===== src/rtl/focus_phase_ctrl.sv =====
// focus_phase_ctrl: focus/break phase scheduler with 1 s prescaler and LED blinker.
// Build option: define LONG_BREAK_EN to give the session's final break LONG_BREAK_SEC.
module focus_phase_ctrl #(
   parameter int CLK_HZ         = 100000000,
   parameter int FOCUS_SEC      = 1500,
   parameter int BREAK_SEC      = 300,
   parameter int ALERT_SEC      = 5,
   parameter int CYCLES         = 4,
   parameter int LONG_BREAK_SEC = 900
) (
   input  logic        clk,
   input  logic        rst_n,
   input  logic        start,
   input  logic        pause,
   input  logic        stop,
   output logic        led,
   output logic [2:0]  phase,
   output logic [11:0] sec_left,
   output logic [3:0]  cycle_cnt,
   output logic        phase_done
);

   localparam int PW = (CLK_HZ > 1) ? $clog2(CLK_HZ) : 1;

   localparam logic [PW-1:0] PRE_MAX = PW'(CLK_HZ - 1);
   localparam logic [PW-1:0] BRK_MAX = PW'(CLK_HZ / 2 - 1);
   localparam logic [PW-1:0] ALR_MAX = PW'(CLK_HZ / 8 - 1);

   localparam logic [11:0] FOCUS_LD = 12'(FOCUS_SEC);
   localparam logic [11:0] BREAK_LD = 12'(BREAK_SEC);
   localparam logic [11:0] ALERT_LD = 12'(ALERT_SEC);
   localparam logic [3:0]  CYC_MAX  = 4'(CYCLES);

`ifdef LONG_BREAK_EN
   localparam logic [11:0] LAST_LD = 12'(LONG_BREAK_SEC);
`else
   localparam logic [11:0] LAST_LD = BREAK_LD;
`endif

   if (CLK_HZ < 8 || (CLK_HZ % 8) != 0 ||
       FOCUS_SEC < 1 || FOCUS_SEC > 4095 ||
       BREAK_SEC < 1 || BREAK_SEC > 4095 ||
       ALERT_SEC < 1 || ALERT_SEC > 4095 ||
       CYCLES < 1 || CYCLES > 15 ||
       LONG_BREAK_SEC < 1 || LONG_BREAK_SEC > 4095) begin : g_bad_cfg
      $error("focus_phase_ctrl: parameter out of range");
   end

   typedef enum logic [2:0] {
      S_IDLE   = 3'd0,
      S_FOCUS  = 3'd1,
      S_BREAK  = 3'd2,
      S_ALERT  = 3'd3,
      S_PAUSED = 3'd4
   } state_t;

   state_t        r_state, w_state;
   state_t        r_saved, w_saved;
   state_t        r_next,  w_next;
   logic [PW-1:0] r_presc, w_presc;
   logic [PW-1:0] r_blink, w_blink;
   logic [PW-1:0] w_bmax;
   logic          r_led,   w_led;
   logic [11:0]   r_sec,   w_sec;
   logic [3:0]    r_cyc,   w_cyc;
   logic          r_done,  w_done;
   logic          w_clr;
   logic          w_active;
   logic          w_tick;
   logic          w_expire;
   logic          w_pause;
   logic          w_start;

   // stop > pause > start; a lower command is dropped when a higher one is present
   assign w_pause  = pause & ~stop;
   assign w_start  = start & ~pause & ~stop;

   assign w_active = (r_state == S_FOCUS) || (r_state == S_BREAK) ||
                     (r_state == S_ALERT);
   assign w_tick   = w_active && (r_presc == PRE_MAX);
   assign w_expire = w_tick && (r_sec == 12'd1);

   always_ff @(posedge clk or negedge rst_n) begin
      if (!rst_n) begin
         r_state <= S_IDLE;
         r_saved <= S_IDLE;
         r_next  <= S_IDLE;
         r_presc <= '0;
         r_blink <= '0;
         r_led   <= 1'b0;
         r_sec   <= 12'd0;
         r_cyc   <= 4'd0;
         r_done  <= 1'b0;
      end else begin
         r_state <= w_state;
         r_saved <= w_saved;
         r_next  <= w_next;
         r_presc <= w_presc;
         r_blink <= w_blink;
         r_led   <= w_led;
         r_sec   <= w_sec;
         r_cyc   <= w_cyc;
         r_done  <= w_done;
      end
   end

   always_comb begin
      w_state = r_state;
      w_saved = r_saved;
      w_next  = r_next;
      w_sec   = r_sec;
      w_cyc   = r_cyc;
      w_done  = 1'b0;
      w_clr   = 1'b0;
      w_presc = r_presc;
      if (w_active) begin
         w_presc = w_tick ? '0 : r_presc + PW'(1);
      end
      if (w_tick) begin
         w_sec = r_sec - 12'd1;
      end

      unique case (r_state)
         S_IDLE: begin
            if (w_start) begin
               w_state = S_FOCUS;
               w_sec   = FOCUS_LD;
               w_cyc   = 4'd0;
               w_clr   = 1'b1;
            end
         end
         S_FOCUS, S_BREAK: begin
            if (stop) begin
               w_state = S_IDLE;
               w_sec   = 12'd0;
               w_cyc   = 4'd0;
               w_clr   = 1'b1;
            end else if (w_pause) begin
               // hold sec_left and prescaler exactly, even on an expiry edge
               w_state = S_PAUSED;
               w_saved = r_state;
               w_sec   = r_sec;
               w_presc = r_presc;
            end else if (w_expire) begin
               w_state = S_ALERT;
               w_sec   = ALERT_LD;
               w_done  = 1'b1;
               w_clr   = 1'b1;
               if (r_state == S_FOCUS) begin
                  w_next = S_BREAK;
                  if (r_cyc != CYC_MAX) begin
                     w_cyc = r_cyc + 4'd1;
                  end
               end else if (r_cyc == CYC_MAX) begin
                  w_next = S_IDLE;
               end else begin
                  w_next = S_FOCUS;
               end
            end
         end
         S_ALERT: begin
            if (stop) begin
               w_state = S_IDLE;
               w_sec   = 12'd0;
               w_cyc   = 4'd0;
               w_clr   = 1'b1;
            end else if (w_expire || w_start) begin
               w_state = r_next;
               w_clr   = 1'b1;
               unique case (r_next)
                  S_FOCUS: w_sec = FOCUS_LD;
                  S_BREAK: w_sec = (r_cyc == CYC_MAX) ? LAST_LD : BREAK_LD;
                  default: w_sec = 12'd0;
               endcase
            end
         end
         S_PAUSED: begin
            if (stop) begin
               w_state = S_IDLE;
               w_sec   = 12'd0;
               w_cyc   = 4'd0;
               w_clr   = 1'b1;
            end else if (w_start) begin
               w_state = r_saved;
            end
         end
         default: begin
            w_state = S_IDLE;
            w_clr   = 1'b1;
         end
      endcase

      if (w_clr) begin
         w_presc = '0;
      end
   end

   always_comb begin
      unique case (r_state)
         S_BREAK: w_bmax = BRK_MAX;
         S_ALERT: w_bmax = ALR_MAX;
         default: w_bmax = PRE_MAX;
      endcase

      w_blink = '0;
      w_led   = r_led;
      if (w_state != r_state) begin
         w_led = (w_state == S_FOCUS) || (w_state == S_BREAK) ||
                 (w_state == S_ALERT);
      end else if ((r_state == S_BREAK) || (r_state == S_ALERT) ||
                   (r_state == S_PAUSED)) begin
         if (r_blink == w_bmax) begin
            w_led = ~r_led;
         end else begin
            w_blink = r_blink + PW'(1);
         end
      end else begin
         w_led = (r_state == S_FOCUS);
      end
   end

   assign led        = r_led;
   assign phase      = r_state;
   assign sec_left   = r_sec;
   assign cycle_cnt  = r_cyc;
   assign phase_done = r_done;

endmodule


===== config.mk =====
export PLATFORM = asap7
export DESIGN_NAME = focus_phase_ctrl
export DESIGN_NICKNAME = d
export VERILOG_FILES = /design/src/rtl/focus_phase_ctrl.sv
export SDC_FILE = /design/constraint.sdc
export NUM_CORES = 1
export LEC_CHECK = 0
export ABC_AREA = 0
export BUFFER_PORTS_ARGS = -buffer_cell BUFx2_ASAP7_75t_R
export CAP_MARGIN = 20
export CORE_MARGIN = 1
export CORE_UTILIZATION = 39
export CORNER = TC
export DETAILED_ROUTE_END_ITERATION = 7
export PLACE_DENSITY = 0.6
export SYNTH_ARGS = -nofsm -noshare
export SYNTH_HDL_FRONTEND = slang
export SYNTH_SLANG_ARGS = --single-unit

===== constraint.sdc =====
# times in ps, capacitances in fF
create_clock -name clk -period 790 [get_ports clk]
set_clock_uncertainty 20 [all_clocks]
set_input_delay 79 -clock clk [delete_from_list [all_inputs] [get_ports clk]]
set_output_delay 79 -clock clk [all_outputs]
set_load 0.5 [all_outputs]

# ---- After elaboration in Yosys (flattened, before gate mapping)
# Cells that the tools add are included.
dict set report word_totals {
  ff_bits 81
  word_cells 111
  romBits 0
  ramBits 0
  latch_bits 0
  in_bits 5
  n_memories 0
}
dict set report op_classes {
  n_shift 0
  n_lt_le_gt_ge 0
  n_mul 0
  add_sub_neg 4
  muxes 52
  reduce_logical 16
  bitwise 7
  eq_ne 23
  n_div 0
}
# op n
set op_table {}
lappend op_table {{$mux W27} 9}
lappend op_table {{$mux W12} 8}
lappend op_table {{$add A27 B1 Y27 const B} 2}
lappend op_table {{$pmux W27 S2} 1}
lappend op_table {{$pmux W12 S4} 1}
lappend op_table {{$mux W4} 7}
lappend op_table {{$eq A27 B27 Y1} 1}
lappend op_table {{$eq A27 B27 Y1 const B} 1}
lappend op_table {{$mux W3} 8}
lappend op_table {{$pmux W11 S2} 1}
lappend op_table {{$eq A3 B2 Y1 const B} 5}
lappend op_table {{$mux W1} 13}
lappend op_table {{$eq A12 B1 Y1 const B} 1}
lappend op_table {{$ne A3 B3 Y1 const B} 4}
lappend op_table {{$pmux W3 S4} 1}
lappend op_table {{$pmux W4 S3} 1}
lappend op_table {{$sub A12 B1 Y12 const B} 1}
lappend op_table {{$eq A3 B1 Y1 const B} 3}
lappend op_table {{$logic_or A1 B1 Y1} 7}
lappend op_table {{$reduce_and A7 Y1} 1}
lappend op_table {{$add A4 B1 Y4 const B} 1}
lappend op_table {{$eq A4 B3 Y1 const B} 1}
lappend op_table {{$ne A4 B3 Y1 const B} 1}
lappend op_table {{$ne A4 B4 Y1 const B} 1}
lappend op_table {{other kinds (15)} 22}

# ---- Logic depth before layout (Yosys ltp)
# Gate-level depths: netlist of the first run.
dict set report logic_depth {
  ltp_word 13
  depth_mapped 11
  mapped_depth_nobuf 8
}

# ---- Least setup slack after synthesis of the first run
# Ideal clock, no wire load.
dict set report synth_path {
  path_kind {flip-flop to flip-flop}
  startpoint {register r_blink[0]}
  endpoint {register r_blink[26]}
  arrival_time_ps 431.5
  stages_incl_launch_ff 10
  setup_slack_ps 318.5
  path_buffers 1
  setup_time_ps 19.9
  cell_sequence {DFFASRHQNx1 -> OR5x1 -> BUFx3 -> OR5x1 -> OR3x1 -> OR4x1 -> OR3x1 -> OR3x1 -> OAI21x1 -> AND3x2}
}
dict set report synth_between {
  elab_chain_len 4
  elab_cells_between_ends 5
  classes_between {add/sub: 1; eq/ne: 1; mux: 3}
}
# item line
set synth_lines {}
lappend synth_lines {{from (decl)} 61} ;# logic [PW-1:0] r_blink, w_blink;
lappend synth_lines {{from (signal assigned)} 99} ;# r_blink <= w_blink;
lappend synth_lines {{$add A27 B1 Y27 or $eq A27 B27 Y1 (tied branches)} {215, 212}}
lappend synth_lines {{$mux W27 (*)} 212} ;# if (r_blink == w_bmax) begin
lappend synth_lines {{$mux W27 (*)} 210} ;# end else if ((r_state == S_BREAK) || (r_state == S_ALERT) ||
lappend synth_lines {{$mux W27 (*)} 207} ;# if (w_state != r_state) begin
lappend synth_lines {{named net w_blink[26]} 61}
# The timed path passes the listed nets; every way through them passes the cells marked *.
# A chain may end at the register's enable or synchronous reset.

# ---- Worst setup path after layout of the first run
dict set report layout_path {
  startpoint {register r_state[0], in the netlist phase[0]}
  endpoint {register r_presc[18]}
}
dict set report layout_between {
  elab_chain_len 10
  elab_cells_between_ends 24
  classes_between {eq/ne: 5; mux: 12; reduce/logical: 7}
}
# item line
set layout_lines {}
lappend layout_lines {{from (decl)} 57} ;# state_t r_state, w_state;
lappend layout_lines {{from (signal assigned)} 95} ;# r_state <= w_state;
lappend layout_lines {{$eq A3 B1 Y1 or $eq A3 B2 Y1 (tied branches)} {78, 123}}
lappend layout_lines {{$logic_or A1 B1 Y1 (2 in series)} 78} ;# assign w_active = (r_state == S_FOCUS) || (r_state == S_BREAK) ||
lappend layout_lines {{$logic_and A1 B1 Y1} 80} ;# assign w_tick = w_active && (r_presc == PRE_MAX);
lappend layout_lines {{$logic_and A1 B1 Y1 or $mux W27 (tied branches)} {81, 117}}
lappend layout_lines {{$mux W1, or another cell as far along} 144} ;# end else if (w_expire) begin
lappend layout_lines {{$mux W1, or another cell as far along} 138} ;# end else if (w_pause) begin
lappend layout_lines {{$mux W1, or another cell as far along} 133} ;# if (stop) begin
lappend layout_lines {{$pmux W1 S4 or $mux W27 (tied branches)} 123} ;# unique case (r_state)
lappend layout_lines {{$ne A4 B4 Y1 (no line) or $mux W27 (tied branches)} --}
lappend layout_lines {{to (signal assigned)} 98} ;# r_presc <= w_presc;
lappend layout_lines {{to (decl)} 60} ;# logic [PW-1:0] r_presc, w_presc;
# Several ways; a longest one is shown, not always the timed one. The select of a mux whose other input is x is not followed.

==> insert_results.sql, run 1 <==
INSERT INTO impl_metrics (metric_group, metric, value, unit) VALUES
('worst_setup_path', 'critical_path.endpoint_type', 'register', ''),
('global_route', 'grt_pass1_vias', '5016', ''),
('sta', 'grt_setup_unrepaired', 'no', ''),
('clock_network', 'numClockSinks', '80', ''),
('global_route', 'grt_start_max_net_pins', '71', ''),
('route', 'remaining_drc_errors', '0', ''),
('clock_network', 'cts_tree', 'done', ''),
('final_layout', 'multi_input_area', '39.7', 'um^2'),
('route', 'wl_per_cell', '2.00', 'um'),
('yosys', 'synth_top_cell_area_share', '0.412', ''),
('power', 'p_clk_frac', '0.359', ''),
('route', 'drtAntennaViolNets', '0', ''),
('yosys', 'synthesis.area', '73.7', 'um^2'),
('global_route', 'groute.usage.overall', '0.0745', ''),
('yosys', 'ys_seq_area_frac', '0.412', ''),
('yosys', 'post_syn_area_per_cell', '0.137', 'um^2'),
('yosys', 'synth_xor_xnor_area_share', '0.0394', ''),
('final_layout', 'final-seq-area', '30.3', 'um^2'),
('worst_setup_path', 'reg2reg_depth', '8', ''),
('final_layout', 'fillerInstances', '963', ''),
('clock_network', 'clkSlewWorstSetupHoldPaths', '26', 'ps'),
('die', 'die_h', '15.7', 'um'),
('yosys', 'number_of_storage_elements_in_the_synthesis_netlist', '80', ''),
('yosys', 'library_cell_occupying_the_most_area_in_the_post_synthesis_netlist', 'DFFASRHQNx1_ASAP7_75t_R', ''),
('sta', 'slew-limit-headroom', '0.206', ''),
('worst_setup_path', 'worst-setup-path-type', 'register to register', ''),
('route', 'postRouteWirelength', '1.47', 'mm'),
('power', 'p_switching', '0.0830', 'mW'),
('worst_setup_path', 'crit_arrival', '628', 'ps'),
('sta', 'max_freq', '1660', 'MHz'),
('placement', 'dp_cells', '721', ''),
('placement', 'detailedPlacementHpwl', '1.06', 'mm'),
('power', 'cellPowerDensity', '2830', 'nW/um^2'),
('worst_setup_path', 'critPathLaunchType', 'register', ''),
('global_route', 'grt_remaining_overflow', '0', ''),
('power', 'power.combinational.fraction', '0.235', ''),
('sta', 'final_hold_viol_count', '0', ''),
('yosys', 'synthDistinctLibCells', '37', ''),
('die', 'die_width', '15.7', 'um'),
('power', 'power_report.internal_total', '0.150', 'mW'),
('global_route', 'gr-usage-m2', '0.166', ''),
('sta', 'worst_pin_slew', '254', 'ps'),
('yosys', 'synth_compound_gate_area_share', '0.177', ''),
('placement', 'io_buffers', '25', ''),
('placement', 'dp_worst_setup_slack', '193', 'ps'),
('final_layout', 'area_growth', '11.8', '%'),
('sta', 'final.hold.worst_slack', '4.10', 'ps'),
('yosys', 'synthCells', '538', ''),
('die', 'core_area', '185', 'um^2'),
('power', 'seq_power_share', '0.407', ''),
('power', 'static-leakage-power', '59.7', 'nW'),
('yosys', 'synth_adder_area_share', '0.00178', ''),
('status', 'status', 'complete, no violations', ''),
('yosys', 'yosys_warnings', '1', ''),
('sta', 'final_critical_path_share_of_the_clock_period', '0.762', ''),
('die', 'floorplan.io_pins', '26', ''),
('power', 'sw_frac_of_total', '0.357', ''),
('sta', 'final-setup-viol-count', '0', ''),
('route', 'drt_iter0_markers', '132', ''),
('yosys', 'synth_area_leaders', 'DFFASRHQNx1_ASAP7_75t_R, AND3x1_ASAP7_75t_R, NAND2x1_ASAP7_75t_R', ''),
('power', 'design_power_total', '0.233', 'mW'),
('clock_network', 'ctsHtreeMaxLevel', '3', ''),
('global_route', 'm3_usage', '0.160', ''),
('route', 'vias_per_cell', '7.38', ''),
('global_route', 'global_route.peak_usage_layer', 'M2', ''),
('worst_setup_path', 'critical_path.max_fanout', '20', ''),
('die', 'die_area', '248', 'um^2'),
('placement', 'finalWeightedCongestion', '0.556', ''),
('power', 'vdd.ir_drop.worst', '0.864', 'mV'),
('sta', 'setup_ws', '188', 'ps'),
('clock_network', 'clockBufferDepth', '2', '');
[critical path: stages, from the launching register on]
cell and delay [ps]:
DFFASRHQNx1_ASAP7_75t_R 109, NAND2x1_ASAP7_75t_R 62, AND2x2_ASAP7_75t_R 45, AND5x1_ASAP7_75t_R 60, AND3x1_ASAP7_75t_R 37, AO221x1_ASAP7_75t_R 38, AOI211x1_ASAP7_75t_R 120, OR3x1_ASAP7_75t_R 66
AOI221x1_ASAP7_75t_R 16
[power by group through the flow]
stage               Clock [mW]  Sequential (mW)  Combinational (mW)
finish                  0.0835           0.0947              0.0547
global route            0.0886           0.0954              0.0579
CTS                     0.0855           0.0947              0.0549
floorplan                    0           0.0938              0.0447
global placement             0           0.0969              0.0542
detailed placement           0           0.0972              0.0546
[synth_stat cells]
cell type                instances
AND2x2_ASAP7_75t_R              33
AND3x1_ASAP7_75t_R              56
AND3x2_ASAP7_75t_R               1
AND4x1_ASAP7_75t_R              17
AND5x1_ASAP7_75t_R               9
AO21x1_ASAP7_75t_R              30
AO221x1_ASAP7_75t_R              3
AO22x1_ASAP7_75t_R               2
AO31x2_ASAP7_75t_R               1
AO32x1_ASAP7_75t_R               6
AOI211x1_ASAP7_75t_R             3
AOI21x1_ASAP7_75t_R             10
AOI221x1_ASAP7_75t_R             1
AOI22x1_ASAP7_75t_R              4
BUFx2_ASAP7_75t_R               21
BUFx3_ASAP7_75t_R                1
DFFASRHQNx1_ASAP7_75t_R         80
INVx1_ASAP7_75t_R               46
MAJx2_ASAP7_75t_R                1
NAND2x1_ASAP7_75t_R             37
NAND3x1_ASAP7_75t_R              4
NOR2x1_ASAP7_75t_R              21
NOR3x1_ASAP7_75t_R               1
OA211x2_ASAP7_75t_R              9
OA21x2_ASAP7_75t_R              20
OA22x2_ASAP7_75t_R               1
OA33x2_ASAP7_75t_R               1
OAI21x1_ASAP7_75t_R             24
OAI22x1_ASAP7_75t_R              1
OR2x2_ASAP7_75t_R               16
OR3x1_ASAP7_75t_R               35
OR4x1_ASAP7_75t_R               17
OR5x1_ASAP7_75t_R                7
TIEHIx1_ASAP7_75t_R              1
XNOR2x1_ASAP7_75t_R              1
XNOR2x2_ASAP7_75t_R              7
XOR2x2_ASAP7_75t_R              10
[layout by cell type (no fill, tap or decap), drive strengths merged, types with 7 or more instances in the layout]
cell	count
BUF	40
AOI21	10
OAI21	24
OR2	16
OR4	17
INV	49
AND4	17
XNOR2	8
AND2	33
OA211	9
NAND2	37
AND5	9
XOR2	10
AO21	30
NOR2	21
OR3	35
OA21	20
AND3	57
TIEHI	80
OR5	7
DFFASRHQN	80
[final cells by class]
class	count	share of cell area
Timing Repair Buffer	27	0.0241
Inverter	46	0.0244
Sequential cell	80	0.368
Clock inverter	3	0.00301
Multi-Input combinational cell	389	0.482
Clock buffer	13	0.0204
Tap cell	100	0.0354
Tie cell	80	0.0425
[path summary, 6_finish.rpt]
check,start,to,slack (ps)
min in group clk,r_saved[1],r_saved[1],38
setup reg to reg,phase[0],r_presc[18],188
hold / removal,rst_n,r_presc[15],4
max in group asynchronous,rst_n,r_blink[18],605
hold reg to reg,r_saved[1],r_saved[1],38
setup / recovery,phase[0],r_presc[18],188
[what timing repair did]
action                    in CTS  in global routing
hold endpoints to repair      10                  0
hold buffers                   1                  0
resized for setup              0                  0
setup buffers                  0                  0
[kinds of logic (layout without fill, tap and decap cells)]
kind of cell | Yosys count | in the layout
AOI/OAI and AO/OA | 116 | 116
adders and majority gates | 1 | 1
other | 1 | 80
xor gates and xnor gates | 18 | 18
and+or+nand+nor | 254 | 254
DFF | 80 | 80
buffers and inverters | 68 | 89
[state kept, by name, summed over array words and instances (netlist names)]
signal      count
led             1
r_presc        27
r_blink        27
cycle_cnt       4
phase_done      1
sec_left       12
r_saved         3
r_next          2
phase           3
[per-layer routing]
metal	wire length [um]	vias to the layer above	share of wire
M1	-	2031	-
M2	570	3143	0.39
M3	782	242	0.53
M4	95	28	0.064
M5	26	0	0.018
M6	0	0	0
M7	0	-	0
[per-stage QoR]
step	instance area, um^2	utilization
final	82.3	0.445
after global routing	82.3	0.445
after CTS	82.3	0.445
after detailed placement	80.3	0.434
after global placement	80.3	0.434
after floorplan	77.1	-
No activity file was read; power rests on OpenSTA's default activity.
==> run 2, diff against run 1 <==
--- a/config.mk
+++ b/config.mk
@@ -12,7 +12,7 @@
 export CORE_UTILIZATION = 39
 export CORNER = TC
 export DETAILED_ROUTE_END_ITERATION = 7
-export PLACE_DENSITY = 0.6
+export PLACE_DENSITY = 0.62
 export SYNTH_ARGS = -nofsm -noshare
 export SYNTH_HDL_FRONTEND = slang
 export SYNTH_SLANG_ARGS = --single-unit
==> constraint.sdc (replaced) <==
# times in ps, capacitances in fF
create_clock -name clk -period 490 [get_ports clk]
set_clock_uncertainty 20 [all_clocks]
set_input_delay 49 -clock clk [delete_from_list [all_inputs] [get_ports clk]]
set_output_delay 49 -clock clk [all_outputs]
set_load 0.5 [all_outputs]
==> run 2 against run 1 <==
  * Combinational power increased by 76%
  * Wire length increased by 2.0%
  * Via count up 0.51%
  * Count of clock-buffer cells in the layout fell by 1
  * Sequential power rose by 57%
  * Clock power grew 41%
  * Sequential share of layout area shrank 0.43 points
  * Maximum frequency up 27%
  * Worst setup slack lost 170 ps
  * Total power up 56%
  * Critical path type unchanged
  * Largest cell class unchanged
  * Highest routed layer unchanged
==> insert_results.sql, run 2 (synthesized netlist as in run 1, its figures left out) <==
INSERT INTO impl_metrics (metric_group, metric, value, unit) VALUES
('route', 'remaining_drc_errors', '0', ''),
('clock_network', 'ctsRootBufferMaster', 'BUFx4_ASAP7_75t_R', ''),
('die', 'placementRows', '50', ''),
('clock_network', 'cts_tree', 'done', ''),
('sta', 'maxSlewViolCount', '0', ''),
('worst_setup_path', 'critical-path-top-delay-family', 'simple AND/OR/NAND/NOR gates', ''),
('worst_setup_path', 'worst-endpoint-required', '517', 'ps'),
('worst_setup_path', 'worstSetupStartpoint', 'r_presc[14]', ''),
('final_layout', 'num_antenna_cells', '0', ''),
('route', 'vias_per_cell', '7.30', ''),
('die', 'core_area', '185', 'um^2'),
('global_route', 'grt_remaining_overflow', '0', ''),
('power', 'vdd.ir_drop.worst', '1.24', 'mV'),
('sta', 'min_period', '473', 'ps'),
('global_route', 'grt_pass1_vias', '5023', ''),
('route', 'postRouteWirelength', '1.50', 'mm'),
('die', 'floorplan.io_pins', '26', ''),
('hold_path', 'min_path_type', 'primary input to asynchronous set/reset pin', ''),
('route', 'drt_iter0_markers', '133', ''),
('clock_network', 'clkSlewWorstSetupHoldPaths', '24', 'ps'),
('worst_setup_path', 'reg2reg_depth', '8', ''),
('route', 'drtAntennaViolNets', '0', ''),
('clock_network', 'clk-insertion-delay-late', '65', 'ps'),
('route', 'pre_repair_dr_iteration_count', '4', ''),
('final_layout', 'drive_above_1_share', '0.238', ''),
('worst_setup_path', 'critical_path.endpoint_type', 'register', ''),
('placement', 'dp_worst_setup_slack', '27.9', 'ps'),
('clock_network', 'cts_setup_buffers', '0', ''),
('global_route', 'first_pass_grt_wire_length', '2.41', 'mm'),
('worst_setup_path', 'timing.critical_path.to', 'r_blink[26]', ''),
('worst_setup_path', 'critical_path_depth', '8', ''),
('sta', 'final-setup-viol-count', '0', ''),
('worst_setup_path', 'path_buf_inv', '0', ''),
('worst_setup_path', 'crit_arrival', '500', 'ps'),
('die', 'die_h', '15.7', 'um'),
('global_route', 'groute.usage.overall', '0.0748', ''),
('worst_setup_path', 'reg2reg_from', 'r_presc[14]', ''),
('worst_setup_path', 'worst-setup-path-type', 'register to register', ''),
('route', 'route.layer.m2.wl', '573', 'um'),
('worst_setup_path', 'reg2reg_slack', '17', 'ps'),
('power', 'design_power_total', '0.363', 'mW'),
('final_layout', 'area_growth', '13.1', '%'),
('route', 'vias', '5472', ''),
('clock_network', 'clockBufferDepth', '2', ''),
('route', 'routed-wl-m4', '117', 'um'),
('sta', 'grt_setup_unrepaired', 'no', ''),
('sta', 'final_critical_path_share_of_the_clock_period', '0.965', ''),
('sta', 'worst_pin_slew', '216', 'ps'),
('sta', 'aggregate_negative_setup_slack', '0', 'ps'),
('placement', 'dpl_cell_area', '81.7', 'um^2'),
('route', 'wl_per_cell', '2.00', 'um'),
('clock_network', 'numCtsBuffers', '9', ''),
('die', 'die_width', '15.7', 'um'),
('power', 'cellPowerDensity', '4360', 'nW/um^2'),
('final_layout', 'final_design_area_no_fill', '83.3', 'um^2'),
('clock_network', 'numClockSinks', '80', ''),
('worst_setup_path', 'path_common_cell', 'AO21x1_ASAP7_75t_R', ''),
('status', 'status', 'complete, no violations', ''),
('sta', 'setup_ws', '17.0', 'ps'),
('final_layout', 'layout_common_cells', 'DFFASRHQNx1_ASAP7_75t_R, TIEHIx1_ASAP7_75t_R, AND3x1_ASAP7_75t_R', ''),
('die', 'floorplan.initialDensity', '0.398', ''),
('power', 'static-leakage-power', '61.8', 'nW'),
('worst_setup_path', 'slowest_stage', 'DFFASRHQNx1_ASAP7_75t_R', ''),
('worst_setup_path', 'cp_cell_sequence', 'OR4x1 > NOR2x1 > AND5x1 > AO21x1 > AO21x1 > AND4x1 > OA21x2 > AND3x2', ''),
('placement', 'io_buffers', '25', ''),
('die', 'die_area', '248', 'um^2'),
('worst_setup_path', 'r2r_path_end', 'r_blink[26]', ''),
('placement', 'finalWeightedCongestion', '0.560', ''),
('sta', 'slew-limit-headroom', '0.326', ''),
('sta', 'max_freq', '2110', 'MHz'),
('final_layout', 'nNetsFinal', '654', ''),
('clock_network', 'cts_resized', '0', ''),
('clock_network', 'ctsHoldBuffers', '1', ''),
('sta', 'final_hold_viol_count', '0', ''),
('worst_setup_path', 'critical-path-max-stage-delay', '78', 'ps'),
('flow_run', 'drv_cap', '0', ''),
('global_route', 'grt_start_max_net_pins', '46', ''),
('worst_setup_path', 'critical_path.max_fanout', '20', ''),
('final_layout', 'final_core_utilization', '0.450', ''),
('route', 'm3RoutedLength', '784', 'um'),
('placement', 'detailedPlacementHpwl', '1.12', 'mm'),
('final_layout', 'fillerInstances', '955', ''),
('clock_network', 'ctsHtreeMaxLevel', '3', ''),
('worst_setup_path', 'critPathLaunchType', 'register', '');
run 2: how the worst min path moves through the flow:
stage / end / cells after the start / slack, ps / startpoint
5_1_grt: r_presc[10] / 2 / 8 / rst_n
2_1_floorplan: cycle_cnt[0] / 0 / 8 / rst_n
3_3_place_gp: r_saved[1] / 1 / 39 / r_saved[1]
3_5_place_dp: r_saved[1] / 1 / 42 / r_saved[1]
6_report: r_presc[10] / 2 / 8 / rst_n
4_1_cts: r_saved[0] / 3 / 12 / pause
run 2: cell type report:
type                    instances  area, um^2  share of cell area
clock buffers                  12        1.50              0.0180
inverters                      46        2.01              0.0242
multi-input cells             389        39.7               0.476
flip-flops and latches         80        30.3               0.364
well taps                     100        2.92              0.0350
tie cells                      80        3.50              0.0420
repair buffers                 43        3.38              0.0406
run 2: metal layers:
| metal | vias up | global-route usage | part of all wire |
|---|---|---|---|
| M6 | 0 | 0 | 0 |
| M3 | 270 | 0.157 | 0.52 |
| M4 | 31 | 0.0219 | 0.078 |
| M1 | 2058 | - | - |
| M7 | - | 0 | 0 |
| M5 | 0 | 0.0134 | 0.018 |
| M2 | 3113 | 0.171 | 0.38 |
run 2: through the flow:
stage	cells	hold slack, ps
3_5_place_dp	737	42.2
4_1_cts	750	12.3
2_1_floorplan	617	7.84
6_report	750	7.65
3_3_place_gp	737	38.6
5_1_grt	750	8.25
run 2: report_power, final:
part | switching, mW | internal [mW] | total [mW] | leakage (nW)
combinational | 0.0530 | 0.0433 | 0.0964 | 48.1
clock | 0.0608 | 0.0569 | 0.118 | 1.93
sequential | 0.0138 | 0.135 | 0.149 | 11.7
total | 0.128 | 0.236 | 0.363 | 61.8
run 2: worst register-to-register path, delay by kind of cell, from the launching register on:
kind,cells,stage delay [ps]
and+or+nand+nor,5,230
DFF,1,78
AOI/OAI and AO/OA,3,128
==> run 3, diff against run 2 <==
--- a/config.mk
+++ b/config.mk
@@ -12,7 +12,7 @@
 export CORE_UTILIZATION = 39
 export CORNER = TC
 export DETAILED_ROUTE_END_ITERATION = 7
-export PLACE_DENSITY = 0.62
+export GPL_TIMING_DRIVEN = 0
 export SYNTH_ARGS = -nofsm -noshare
 export SYNTH_HDL_FRONTEND = slang
 export SYNTH_SLANG_ARGS = --single-unit
==> run 3 against run 2 <==
  * Maximum frequency shrank 0.97%
  * Core utilization rose by 0.83 points
  * Flip-flop and latch count is the same
  * Clock power rose by 14%
  * Total power grew 4.6%
  * Worst hold slack improved by 0.16 ps
  * Cell area rose by 1.8%
  * Global-route usage up 0.061 points
  * Sequential power about the same
  * Via count down 0.66%
  * Worst setup slack worse by 4.6 ps
  * Register-to-register slack lost 5 ps
  * Largest power group unchanged
==> insert_results.sql, run 3 (synthesized netlist as in run 1, its figures left out) <==
INSERT INTO impl_metrics (metric_group, metric, value, unit) VALUES
('flow_run', 'drv_cap', '0', ''),
('worst_setup_path', 'worst-endpoint-required', '520', 'ps'),
('route', 'route.layer.m2.wl', '592', 'um'),
('route', 'routed-wl-m4', '88', 'um'),
('die', 'core_area', '185', 'um^2'),
('final_layout', 'final-seq-area', '30.3', 'um^2'),
('route', 'pre_repair_dr_iteration_count', '4', ''),
('sta', 'grt_setup_unrepaired', 'no', ''),
('sta', 'maxSlewViolCount', '0', ''),
('route', 'wl_per_cell', '1.95', 'um'),
('power', 'design_power_total', '0.380', 'mW'),
('worst_setup_path', 'worst-setup-path-type', 'register to register', ''),
('clock_network', 'clockBufferDepth', '2', ''),
('route', 'postRouteWirelength', '1.49', 'mm'),
('placement', 'dp_cells', '742', ''),
('sta', 'final.hold.worst_slack', '7.81', 'ps'),
('sta', 'worst_pin_slew', '167', 'ps'),
('die', 'floorplan.initialDensity', '0.398', ''),
('placement', 'io_buffers', '24', ''),
('sta', 'final_critical_path_share_of_the_clock_period', '0.975', ''),
('final_layout', 'nNetsFinal', '664', ''),
('clock_network', 'ctsHtreeMaxLevel', '3', ''),
('final_layout', 'multi_input_area', '39.8', 'um^2'),
('hold_path', 'min_path_type', 'primary input to asynchronous set/reset pin', ''),
('sta', 'aggregate_negative_setup_slack', '0', 'ps'),
('global_route', 'grt_remaining_overflow', '0', ''),
('worst_setup_path', 'crit_arrival', '507', 'ps'),
('global_route', 'groute.usage.overall', '0.0754', ''),
('route', 'm3RoutedLength', '782', 'um'),
('power', 'cellPowerDensity', '4480', 'nW/um^2'),
('sta', 'slew-limit-headroom', '0.479', ''),
('worst_setup_path', 'critical_path.max_fanout', '7', ''),
('global_route', 'first_pass_grt_wire_length', '2.45', 'mm'),
('worst_setup_path', 'critPathLaunchType', 'register', ''),
('placement', 'detailedPlacementHpwl', '1.09', 'mm'),
('clock_network', 'ctsRootBufferMaster', 'BUFx4_ASAP7_75t_R', ''),
('global_route', 'grt_pass1_vias', '4998', ''),
('final_layout', 'number_of_cells_in_the_finished_layout_apart_from_fillers', '764', ''),
('placement', 'finalWeightedCongestion', '0.569', ''),
('route', 'remaining_drc_errors', '0', ''),
('clock_network', 'numCtsBuffers', '9', ''),
('clock_network', 'clkSlewWorstSetupHoldPaths', '26', 'ps'),
('die', 'die_width', '15.7', 'um'),
('power', 'vdd.ir_drop.worst', '1.62', 'mV'),
('route', 'vias', '5436', ''),
('worst_setup_path', 'critical_path.endpoint_type', 'register', ''),
('power', 'static-leakage-power', '63.6', 'nW'),
('clock_network', 'cts_tree', 'done', ''),
('final_layout', 'fillerInstances', '973', ''),
('final_layout', 'layout_common_cells', 'DFFASRHQNx1_ASAP7_75t_R, TIEHIx1_ASAP7_75t_R, AND3x1_ASAP7_75t_R', ''),
('final_layout', 'num_antenna_cells', '0', ''),
('route', 'drtAntennaViolNets', '0', ''),
('die', 'floorplan.io_pins', '26', ''),
('clock_network', 'clk-insertion-delay-late', '65', 'ps'),
('route', 'drt_iter0_markers', '182', ''),
('global_route', 'grt_start_max_net_pins', '44', ''),
('sta', 'final_hold_viol_count', '0', ''),
('route', 'vias_per_cell', '7.12', ''),
('final_layout', 'final_core_utilization', '0.458', ''),
('die', 'placementRows', '50', ''),
('die', 'die_h', '15.7', 'um'),
('final_layout', 'drive_above_1_share', '0.258', ''),
('final_layout', 'area_growth', '15.2', '%'),
('status', 'status', 'complete, no violations', ''),
('sta', 'final-setup-viol-count', '0', ''),
('clock_network', 'numClockSinks', '80', ''),
('sta', 'min_period', '478', 'ps'),
('sta', 'max_freq', '2090', 'MHz'),
('die', 'die_area', '248', 'um^2');
-- run 3: area by class of cell --
type | instances | area share
well taps | 100 | 0.0344
tie cells | 80 | 0.0413
repair buffers | 31 | 0.0316
multi-input cells | 389 | 0.470
clock inverters | 3 | 0.00292
plain buffers | 22 | 0.0191
inverters | 46 | 0.0237
clock buffers | 13 | 0.0198
flip-flops and latches | 80 | 0.358
-- run 3: path summary, 6_finish.rpt --
path	slack (ps)	depth (start not counted)	startpoint	endpoint
worst max-delay path	12	9	r_blink[1]	r_blink[26]
worst min-delay path	8	4	rst_n	r_presc[9]
worst max register to register	12	9	r_blink[1]	r_blink[26]
worst min register to register	39	1	r_saved[1]	r_saved[1]
max in group asynchronous	367	4	rst_n	r_saved[0]
min in group clk	12	3	pause	r_saved[1]
-- run 3: worst max-delay path: stages (launching register included) --
cell and delay (ps):
DFFASRHQNx1_ASAP7_75t_R 66, OR5x1_ASAP7_75t_R 49, BUFx3_ASAP7_75t_R 26, OR5x1_ASAP7_75t_R 58
OR3x2_ASAP7_75t_R 50, OR4x1_ASAP7_75t_R 52, OR3x1_ASAP7_75t_R 45, OR3x1_ASAP7_75t_R 47
OAI21x1_ASAP7_75t_R 17, AND3x2_ASAP7_75t_R 30
-- run 3: report_power, final --
group          total (mW)  leakage (nW)  internal [mW]  switching, mW
clock network       0.134          2.45         0.0663         0.0677
registers           0.150          11.7          0.135         0.0143
logic              0.0962          49.4         0.0437         0.0525
total               0.380          63.6          0.245          0.135
-- run 3: metal layers --
layer,share of wire,GRT usage
M7,0,0
M6,0,0
M5,0.018,0.0169
M4,0.059,0.0187
M3,0.52,0.158
M2,0.40,0.172
-- run 3: repair_timing --
item / 4_1_cts / 5_1_grt
endpoints found under the setup margin: 1 / 18
hold endpoints to repair: 37 / 0
gates resized for setup: 1 / 1
setup buffers: 2 / 1
pin swaps: 0 / 1
hold buffers: 3 / 0
-- run 3: stage by stage --
step	instance area [um^2]	worst slack, ps
2_1_floorplan	77.1	18.5
3_3_place_gp	81.8	-4.43
3_5_place_dp	82.2	-8.65
4_1_cts	84.6	1.51
5_1_grt	84.8	0.303
6_report	84.8	12.3
